### config.mk
export PLATFORM = asap7
export DESIGN_NAME = indicator_led_ctrl
export DESIGN_NICKNAME = d
export VERILOG_FILES = /design/src/rtl/indicator_led_ctrl.sv
export SDC_FILE = /design/constraint.sdc
export NUM_CORES = 1
export LEC_CHECK = 0
export BUFFER_PORTS_ARGS = -buffer_cell BUFx4_ASAP7_75t_R
export CAP_MARGIN = 10
export CORE_UTILIZATION = 57
export CORNER = WC
export DETAILED_ROUTE_END_ITERATION = 10
export GPL_ROUTABILITY_DRIVEN = 0
export PLACE_DENSITY = 0.78
export REMOVE_ABC_BUFFERS = 1
export SYNTH_ARGS = -nofsm -noshare
export SYNTH_HDL_FRONTEND = slang
export SYNTH_SLANG_ARGS = --single-unit
export TNS_END_PERCENT = 20
### constraint.sdc
# times in ps, capacitances in fF
create_clock -name clk -period 1050 [get_ports clk]
set_input_delay 52.5 -clock clk [delete_from_list [all_inputs] [get_ports clk]]
set_output_delay 52.5 -clock clk [all_outputs]
set_load 1 [all_outputs]
### src/rtl/indicator_led_ctrl.sv
// indicator_led_ctrl: status-LED driver for the stopwatch/watch top level.
//   led[3:0]             time-unit / mode pairs, flashed to 4'hF on a switch change
//   led[4+NUM_DIGITS-1:4] one LED per adjustable digit; the selected one blinks
// Optional feature macro: INDICATOR_BLINK_EN. When it is defined, the selected
// digit LED blinks at BLINK_HZ. When it is undefined, that LED is steadily on
// and no prescaler is built.
// The led output is registered. It reflects the inputs sampled at the same edge.
module indicator_led_ctrl #(
  parameter int NUM_DIGITS   = 4,
  parameter int CLK_HZ       = 100_000_000,
  parameter int BLINK_HZ     = 2,
  parameter int FLASH_CYCLES = 50_000_000
) (
  input  logic                    clk,
  input  logic                    rst,
  input  logic                    sec_hour,
  input  logic                    sw_w,
  input  logic [NUM_DIGITS-1:0]   adjust_digit_sel,
  output logic [3+NUM_DIGITS:0]   led
);

  localparam int FLASH_W = (FLASH_CYCLES > 1) ? $clog2(FLASH_CYCLES) : 1;
  localparam logic [FLASH_W-1:0] FLASH_LOAD = FLASH_W'(FLASH_CYCLES - 1);

  typedef enum logic {IDLE, FLASH} state_t;

  state_t                state_q, state_d;
  logic [FLASH_W-1:0]    flash_cnt_q, flash_cnt_d;
  logic                  primed_q;
  logic                  sec_prev_q, sw_prev_q;
  logic [3+NUM_DIGITS:0] led_q, led_d;

  logic                  sw_change;
  logic                  flash_on;
  logic                  blink_on;
  logic                  sel_zero, sel_onehot;
  logic [NUM_DIGITS-1:0] digit_d;

`ifdef INDICATOR_BLINK_EN
  localparam int HALF  = CLK_HZ / (2 * BLINK_HZ);
  localparam int CNT_W = (HALF > 1) ? $clog2(HALF) : 1;
  localparam logic [CNT_W-1:0] CNT_MAX = CNT_W'(HALF - 1);

  logic [CNT_W-1:0]      cnt_q, cnt_d;
  logic                  phase_q, phase_d;
  logic [NUM_DIGITS-1:0] sel_prev_q;

  // Blink prescaler. A new selection restarts the on-phase at once.
  always_comb begin
    cnt_d   = cnt_q + CNT_W'(1);
    phase_d = phase_q;
    if (adjust_digit_sel != sel_prev_q) begin
      cnt_d   = '0;
      phase_d = 1'b1;
    end else if (cnt_q == CNT_MAX) begin
      cnt_d   = '0;
      phase_d = ~phase_q;
    end
  end

  // Prescaler, phase and previous-selection registers.
  always_ff @(posedge clk) begin
    if (!rst) begin
      cnt_q      <= '0;
      phase_q    <= 1'b1;
      sel_prev_q <= '0;
    end else begin
      cnt_q      <= cnt_d;
      phase_q    <= phase_d;
      sel_prev_q <= adjust_digit_sel;
    end
  end

  assign blink_on = phase_d;
`else
  // Without blinking the clock-rate parameters have no effect.
  logic unused_blink_cfg;
  assign unused_blink_cfg = ^{CLK_HZ, BLINK_HZ};
  assign blink_on         = 1'b1;
`endif

  // Flash FSM next state and the complete LED image for this edge.
  always_comb begin
    // NOTE: each signal gets a default first, so every path assigns it and no latch is inferred.
    state_d     = state_q;
    flash_cnt_d = flash_cnt_q;
    flash_on    = 1'b0;
    // A change on both switches in the same cycle is one trigger.
    sw_change   = primed_q && ((sec_hour != sec_prev_q) || (sw_w != sw_prev_q));

    case (state_q)
      IDLE: begin
        if (sw_change) begin
          state_d     = FLASH;
          flash_cnt_d = FLASH_LOAD;
          flash_on    = 1'b1;
        end
      end
      FLASH: begin
        // A change on the terminal cycle retriggers instead of exiting.
        if (sw_change) begin
          flash_cnt_d = FLASH_LOAD;
          flash_on    = 1'b1;
        end else if (flash_cnt_q == '0) begin
          state_d = IDLE;
        end else begin
          flash_cnt_d = flash_cnt_q - FLASH_W'(1);
          flash_on    = 1'b1;
        end
      end
      default: state_d = IDLE;
    endcase

    sel_zero   = (adjust_digit_sel == '0);
    sel_onehot = !sel_zero &&
                 ((adjust_digit_sel & (adjust_digit_sel - NUM_DIGITS'(1))) == '0);
    if (sel_zero)
      digit_d = '0;
    else if (sel_onehot)
      digit_d = blink_on ? adjust_digit_sel : '0;
    else
      digit_d = '1;  // multi-hot select is a fault: light every digit steadily

    led_d = {digit_d, flash_on ? 4'hF : {sw_w, ~sw_w, sec_hour, ~sec_hour}};
  end

  // State, switch history and LED output registers.
  always_ff @(posedge clk) begin
    // NOTE: sequential state uses non-blocking assignments so every register samples pre-edge values.
    if (!rst) begin
      state_q     <= IDLE;
      flash_cnt_q <= '0;
      primed_q    <= 1'b0;
      sec_prev_q  <= 1'b0;
      sw_prev_q   <= 1'b0;
      led_q       <= '0;
    end else begin
      state_q     <= state_d;
      flash_cnt_q <= flash_cnt_d;
      primed_q    <= 1'b1;
      sec_prev_q  <= sec_hour;
      sw_prev_q   <= sw_w;
      led_q       <= led_d;
    end
  end

  assign led = led_q;

endmodule

Word-level counts from Yosys, hierarchy flattened
Cells that the tools add are included.
{ "totals": {"register_bits": 38, "output_inout_bits": 8, "elab_cells": 38} }
{ "op_classes": {"n_addsub": 2, "n_eq_ne": 4, "mux": 11, "n_bitwise": 5, "reduce_logical": 9} }
{ "ops": {"columns": ["operator", "count"], "rows": [
  ["$mux W26", 3],
  ["$pmux W26 S2", 1],
  ["$logic_not A26 Y1", 1],
  ["$sub A26 B1 Y26 const B", 1],
  ["$logic_not A4 Y1", 2],
  ["$mux W4", 2],
  ["$and A4 B4 Y4", 1],
  ["$mux W1", 4],
  ["$not A1 Y1", 4],
  ["$sub A4 B1 Y4 const B", 1],
  ["$ne A3 B3 Y1 const B", 1],
  ["$logic_and A1 B1 Y1", 2],
  ["$ne A1 B1 Y1", 2],
  ["$ne A2 B2 Y1 const B", 1],
  ["$pmux W1 S2", 1],
  ["$reduce_and A2 Y1", 1],
  ["$reduce_or A2 Y1", 1],
  ["$logic_not A1 Y1", 1],
  ["$logic_or A1 B1 Y1", 1]
]} }

Depth between registers and ports, before layout
Gate-level depths: netlist of the first run.
{ "logic_depth": {"word_depth": 6, "mapped_depth": 8} }

Worst setup path after synthesis of the first run
Ideal clock, no wire load.
{ "synth_path": {"path_type": "register to register", "from": "register flash_cnt_q[10]", "to": "register flash_cnt_q[23]", "setup_ps": 27.6, "arrival_time_ps": 397.9, "path_slack_ps": 624.5, "path_stages_with_launch": 8, "n_path_buf": 2, "cell_sequence": "DFFHQNx1 AND4x1 BUFx6f AND3x4 AND4x1 OA21x2 AO32x1 BUFx2"} }
{ "synth_between": {"elab_chain_len": 4, "word_cells_on_any_way": 7, "classes_between": "add/sub: 1; eq/ne: 1; mux: 3; reduce/logical: 2"} }
{ "synth_lines": {"columns": ["element", "line_no", "source"], "rows": [
  ["start: declaration", "28", "logic [FLASH_W-1:0] flash_cnt_q, flash_cnt_d;"],
  ["start signal: assignment", "139", "flash_cnt_q <= flash_cnt_d;"],
  ["$sub A26 B1 Y26", "107", "flash_cnt_d = flash_cnt_q - FLASH_W'(1);"],
  ["$mux W26", "104", "end else if (flash_cnt_q == '0) begin"],
  ["$mux W26", "101", "if (sw_change) begin"],
  ["$pmux W26 S2", "91", "case (state_q)"]
]} }
Parallel ways exist; a longest one is shown, timed or not. The select of a mux whose other input is x is not followed.
A chain may end at the register's enable or synchronous reset.

Worst setup path after layout of the first run
{ "layout_path": {"from": "register flash_cnt_q[10]", "to": "register flash_cnt_q[24]"} }
The elaborated chain is that of the path after synthesis.

==> impl_metrics.json, run 1 <==
{
  "status": "finished clean",
  "hold_viol": 0,
  "vdd_drop_max_mv": 0.9342,
  "cts_root_buffer": "BUFx2",
  "p_sw_mw": 0.02608,
  "cts_buffers": 5,
  "grt_pass1_vias": 1887,
  "crit_required_ps": 1112,
  "io_buffers": 15,
  "area_growth_pct": 10.04,
  "slew_viol_final": 0,
  "m2Wirelength_um": 212,
  "grt_max_degree": 35,
  "num_vias": 2145,
  "ys_ff_latch": 38,
  "ys_types": 35,
  "post-dp-hpwl_um": 378.8,
  "p_comb_frac": 0.227,
  "grt_pass1_wl_um": 877,
  "netSwitchingFraction": 0.2817,
  "grt_overflow": 0,
  "finalSetupViolCount": 0,
  "syn_area_um2": 30.79,
  "ff2ff_setup_slack_ps": 587,
  "maxCapViolCount": 0,
  "route.m4.wl_um": 50,
  "whs_ps": 1.607,
  "antennaDiodeCount": 0,
  "htreeDepth": 2,
  "hold_class": "in2reg",
  "crit_path_end_kind": "flop",
  "clk_latency_ps": 86,
  "reg2reg_depth": 5,
  "critPathArrivalTime_ps": 525,
  "grt_usage": 0.07927,
  "core_area_um2": 51.18,
  "syn_inst": 240,
  "initial_utilization": 0.6017,
  "wl_per_cell_um": 1.820,
  "dr_wl_m3_um": 268,
  "clock-sinks": 38,
  "fin_crit_sh": 0.4410,
  "seqPwrFrac": 0.432,
  "syn_area_per_cell_um2": 0.1283,
  "first_pass_iters": 4,
  "dieArea_um2": 87.42,
  "cts.hold.buffers_added": 0,
  "path_clk_slew_ps": 66,
  "num_rows": 26,
  "max_freq_ghz": 2.160,
  "synth_warnings": 1,
  "skew_ps": 11.43,
  "viasPerCell": 7.150,
  "worstSetupPathType": "reg2reg",
  "synth_top_area_share": 0.3598,
  "cts_tree": "built",
  "fill_cells": 265,
  "synth_area_leaders": "DFFHQNx1 (36%), OA21x2 (8.3%), AND4x1 (5.0%)",
  "drive_above_1_share": 0.3710,
  "rsz0062_at_grt": "no",
  "r2r_end": "flash_cnt_q[24]",
  "reg2reg_from": "flash_cnt_q[10]",
  "worst_slew_pin_slew_ps": 184.1,
  "initialDrtViolationCount": 42,
  "yosysSeqAreaShare": 0.3598,
  "dieWidth_um": 9.350,
  "power_density_nw_per_um2": 2732,
  "fin_tns_setup_ps": 0,
  "nets": 255,
  "crit_end": "flash_cnt_q[24]",
  "yosys.area.top_type": "DFFHQNx1",
  "cp_max_fo": 7,
  "crit_start": "flash_cnt_q[10]",
  "finalCriticalPeriod_ps": 463.0,
  "totalWireLength_um": 546,
  "io_pins": 16,
  "clockPowerShare": 0.340,
  "drc": 0,
  "ant_nets": 0,
  "clockBufferDepth": 2,
  "p_leak_nw": 385.1,
  "slew_headroom": 0.4246,
  "internal_power_mw": 0.06612,
  "start_kind": "flop",
  "dieHeight_um": 9.350,
  "post-cts-setup-buffer-count": 0,
  "cts_resized": 0
}
==> stage by stage <==
stage	instances	instance area [um^2]	setup slack [ps]	util	power, mW
finish	300	33.88	587.0	0.6621	0.09258
global route	300	33.88	576.3	0.6621	0.09449
CTS	300	33.88	588.8	0.6621	0.09223
detailed placement	292	32.57	599.1	0.6365	0.06211
global placement	292	32.57	609.2	0.6365	0.06198
floorplan	225	29.52	621.2	-	0.05777
==> routing by layer <==
metal,vias up,track usage,part of all wire
M7,-,0,0
M6,0,0,0
M5,0,0.02301,0.026
M4,24,0.02157,0.092
M3,129,0.1562,0.49
M2,1120,0.1838,0.39
M1,872,-,-
==> cells in the mapped netlist <==
| library cell | number |
|---|---|
| DFFHQNx1 | 38 |
| INVx1 | 28 |
| OA21x2 | 25 |
| AND3x1 | 17 |
| AND4x1 | 15 |
| AND2x2 | 12 |
| NAND2x1 | 12 |
| AOI21x1 | 11 |
| BUFx2 | 11 |
| AND4x2 | 6 |
| AO21x1 | 6 |
| OA211x2 | 6 |
| OR4x1 | 6 |
| XOR2x2 | 5 |
| MAJx2 | 4 |
| NOR2x1 | 4 |
| OR3x1 | 4 |
| AO32x1 | 3 |
| NAND2x2 | 3 |
| NAND3x1 | 3 |
| AND5x1 | 2 |
| AO21x2 | 2 |
| AO22x1 | 2 |
| BUFx3 | 2 |
| BUFx6f | 2 |
| OR5x2 | 2 |
| AND3x4 | 1 |
| AND5x2 | 1 |
| AOI211x1 | 1 |
| NOR3x1 | 1 |
| OA33x2 | 1 |
| OAI21x1 | 1 |
| OAI22x1 | 1 |
| OR4x2 | 1 |
| OR5x1 | 1 |
==> layout by cell type, fill, tap and decap left out <==
cell,count
OR4x1,6
OAI21x1,1
OR5x2,2
AO22x1,2
OR4x2,1
AOI211x1,1
OR5x1,1
AND5x1,2
OA21x2,25
INVx3,1
XOR2x2,5
NAND3x1,3
AND3x4,1
AOI21x1,11
AO21x1,6
OA33x2,1
OAI22x1,1
DFFHQNx1,38
AO32x1,3
NAND2x1,12
AND4x1,15
MAJx2,4
AND5x2,1
NAND2x2,3
INVx1,28
AND3x1,17
NOR2x1,4
NOR3x1,1
AND2x2,12
AO21x2,2
OA211x2,6
OR3x1,4
BUFx4,15
AND4x2,6
BUFx24,2
BUFx2,5
==> area by class of cell <==
type | instances | area [um^2] | area share
Multi-Input combinational cell | 159 | 17.22 | 0.5082
Timing Repair Buffer | 15 | 1.531 | 0.04518
Sequential cell | 38 | 11.08 | 0.3270
Clock inverter | 1 | 0.07290 | 0.002151
Clock buffer | 7 | 1.239 | 0.03657
Tap cell | 52 | 1.516 | 0.04475
Inverter | 28 | 1.225 | 0.03614
==> worst min-delay path by stage <==
stage	slack (ps)	endpoint	cells past startpoint	start
finish	2	primed_q	1	rst
global route	0.2	primed_q	1	rst
CTS	4	primed_q	1	rst
detailed placement	103	flash_cnt_q[19]	1	flash_cnt_q[19]
global placement	105	flash_cnt_q[19]	1	flash_cnt_q[19]
floorplan	36	primed_q	0	rst
==> worst max-delay path, stage by stage, from the launching register on <==
cell and delay [ps]:
DFFHQNx1 117, AND4x1 100, AND3x4 68, AND4x1 72, AND4x1 53, OA21x2 32
==> registers in the layout, summed over array words and instances (netlist names) <==
signal	count
flash_cnt_q	26
primed_q	1
sw_prev_q	1
sec_prev_q	1
led	8
state_q	1
==> logic make-up (layout without fill, tap and decap cells) <==
logic type | after synthesis | count (layout) | share of synthesized area
simple gates | 91 | 91 | 0.3063
compound gates | 59 | 59 | 0.2098
buf+inv | 43 | 51 | 0.08097
flops | 38 | 38 | 0.3598
xor+xnor | 5 | 5 | 0.02604
fa+ha+maj | 4 | 4 | 0.01705
==> power by group through the flow <==
stage	Sequential, mW	Combinational [mW]	Clock, mW
after floorplan	0.0409	0.0169	0
final	0.0400	0.0211	0.0315
after global routing	0.0402	0.0219	0.0323
after global placement	0.0413	0.0207	0
after detailed placement	0.0413	0.0208	0
after CTS	0.0400	0.0209	0.0314
Power figures use the tool's default switching activity.
==> inputs of run 2 (changes only) <==
clock period = 440 ps   (was 1050 ps; I/O delays follow)
==> impl_metrics.json, run 2 (synthesized netlist as in run 1, its figures left out) <==
{
  "status": "finished clean",
  "clock-sinks": 38,
  "fill_cells": 262,
  "io_pins": 16,
  "route.m4.wl_um": 44,
  "drc": 0,
  "skew_ps": 9.164,
  "area_growth_pct": 16.90,
  "slew_headroom": 0.4253,
  "num_vias": 2325,
  "max_stage_delay_ps": 110,
  "wl_per_cell_um": 1.742,
  "core_area_um2": 51.18,
  "worst_slew_pin_slew_ps": 183.9,
  "crit_required_ps": 502,
  "grt_pass1_wl_um": 910,
  "clk_latency_ps": 83,
  "finalSetupViolCount": 0,
  "cp_cell_sequence": "AND5x2 -> AND3x4 -> AOI21x1 -> AND4x2 -> OA211x2",
  "dieArea_um2": 87.42,
  "critPathArrivalTime_ps": 484,
  "worstSetupPathType": "reg2reg",
  "regMostFlops": "flash_cnt_q",
  "drive_above_1_share": 0.4368,
  "fin_crit_sh": 0.9589,
  "cp_num_buf_inv": 0,
  "m2Wirelength_um": 212,
  "grt_overflow": 0,
  "cts_root_buffer": "BUFx2",
  "cp_slowest_cell": "DFFHQNx1",
  "critPathTopFamily": "simple AND/OR/NAND/NOR gates",
  "num_rows": 26,
  "fin_tns_setup_ps": 0,
  "start_kind": "flop",
  "ff2ff_setup_slack_ps": 18,
  "cts.hold.buffers_added": 8,
  "clockBufferDepth": 2,
  "cts_resized": 0,
  "placedCellCount": 311,
  "dieWidth_um": 9.350,
  "htreeDepth": 2,
  "grt_usage": 0.08235,
  "ant_nets": 0,
  "rsz0062_at_grt": "no",
  "p_leak_nw": 415.4,
  "first_pass_iters": 3,
  "nets": 284,
  "initialDrtViolationCount": 36,
  "post-dp-hpwl_um": 417.2,
  "mostFrequentLayoutCells": "DFFHQNx1 (38), BUFx2 (34), INVx1 (28)",
  "viasPerCell": 7.067,
  "cts_buffers": 5,
  "r2r_end": "flash_cnt_q[12]",
  "antennaDiodeCount": 0,
  "dieHeight_um": 9.350,
  "max_freq_ghz": 2.370,
  "reg2reg_depth": 5,
  "largest_reg_flops": 26,
  "reg2reg_from": "flash_cnt_q[0]",
  "maxCapViolCount": 0,
  "postLayoutCellArea_um2": 36.00,
  "dpl_cell_area_um2": 33.96,
  "final_cells": 329,
  "cts_tree": "built",
  "finalCriticalPeriod_ps": 421.9,
  "cp_max_fo": 11,
  "mostFrequentLayoutCell": "DFFHQNx1",
  "grt_max_degree": 35,
  "path_clk_slew_ps": 59,
  "min_path_cells": 3,
  "initial_utilization": 0.6017,
  "vdd_drop_max_mv": 1.572,
  "slew_viol_final": 0,
  "post-cts-setup-buffer-count": 0,
  "io_buffers": 15,
  "hold_class": "in2reg",
  "crit_path_end_kind": "flop",
  "dr_wl_m3_um": 293,
  "grt_pass1_vias": 2160,
  "hold_viol": 0,
  "crit_start": "flash_cnt_q[0]",
  "totalWireLength_um": 573,
  "power_density_nw_per_um2": 6244,
  "crit_cells": 5,
  "crit_end": "flash_cnt_q[12]"
}
run 2: changes by cell type in the layout (fill, tap and decap cells not counted):
cell	delta
BUFx2	+29
run 2: final cells by class:
class / count / area (um^2) / share of cell area
multi-input combinational: 159 / 17.22 / 0.4783
timing repair buffer: 44 / 3.645 / 0.1013
tap: 52 / 1.516 / 0.04212
clock buffer: 7 / 1.239 / 0.03443
inverter: 28 / 1.225 / 0.03402
clock inverter: 1 / 0.07290 / 0.002025
sequential: 38 / 11.08 / 0.3078
run 2: worst min-delay path by stage:
stage	end	from
2_1_floorplan	primed_q	rst
3_3_place_gp	primed_q	rst
5_1_grt	led[5]	adjust_digit_sel[1]
6_report	led[5]	adjust_digit_sel[1]
3_5_place_dp	primed_q	rst
4_1_cts	sw_prev_q	sw_w
run 2: worst min-delay path: stages:
cell and delay [ps]:
BUFx2 23, BUFx4 39, OA21x2 36
run 2: power breakdown:
group	switching, mW	internal [mW]
Combinational	0.0295	0.0280
Clock	0.0289	0.0456
Sequential	0.00446	0.0880
Total	0.0628	0.162
run 2: metrics by stage:
step	total power, mW	utilization	hold slack [ps]	setup WS [ps]
final	0.2248	0.7034	8.491	18.11
after detailed placement	0.1518	0.6635	74.05	30.24
after global placement	0.1514	0.6635	74.04	35.03
after floorplan	0.1374	-	5.978	11.16
after CTS	0.2247	0.7006	0.2841	21.52
after global routing	0.2303	0.7034	2.051	7.169
run 2: routing by layer:
metal,up-vias,global-route usage,part of all wire
M1,930,-,-
M2,1253,0.1659,0.37
M3,123,0.1753,0.51
M4,19,0.02485,0.077
M5,0,0.03231,0.040
M6,0,0,0
M7,-,0,0
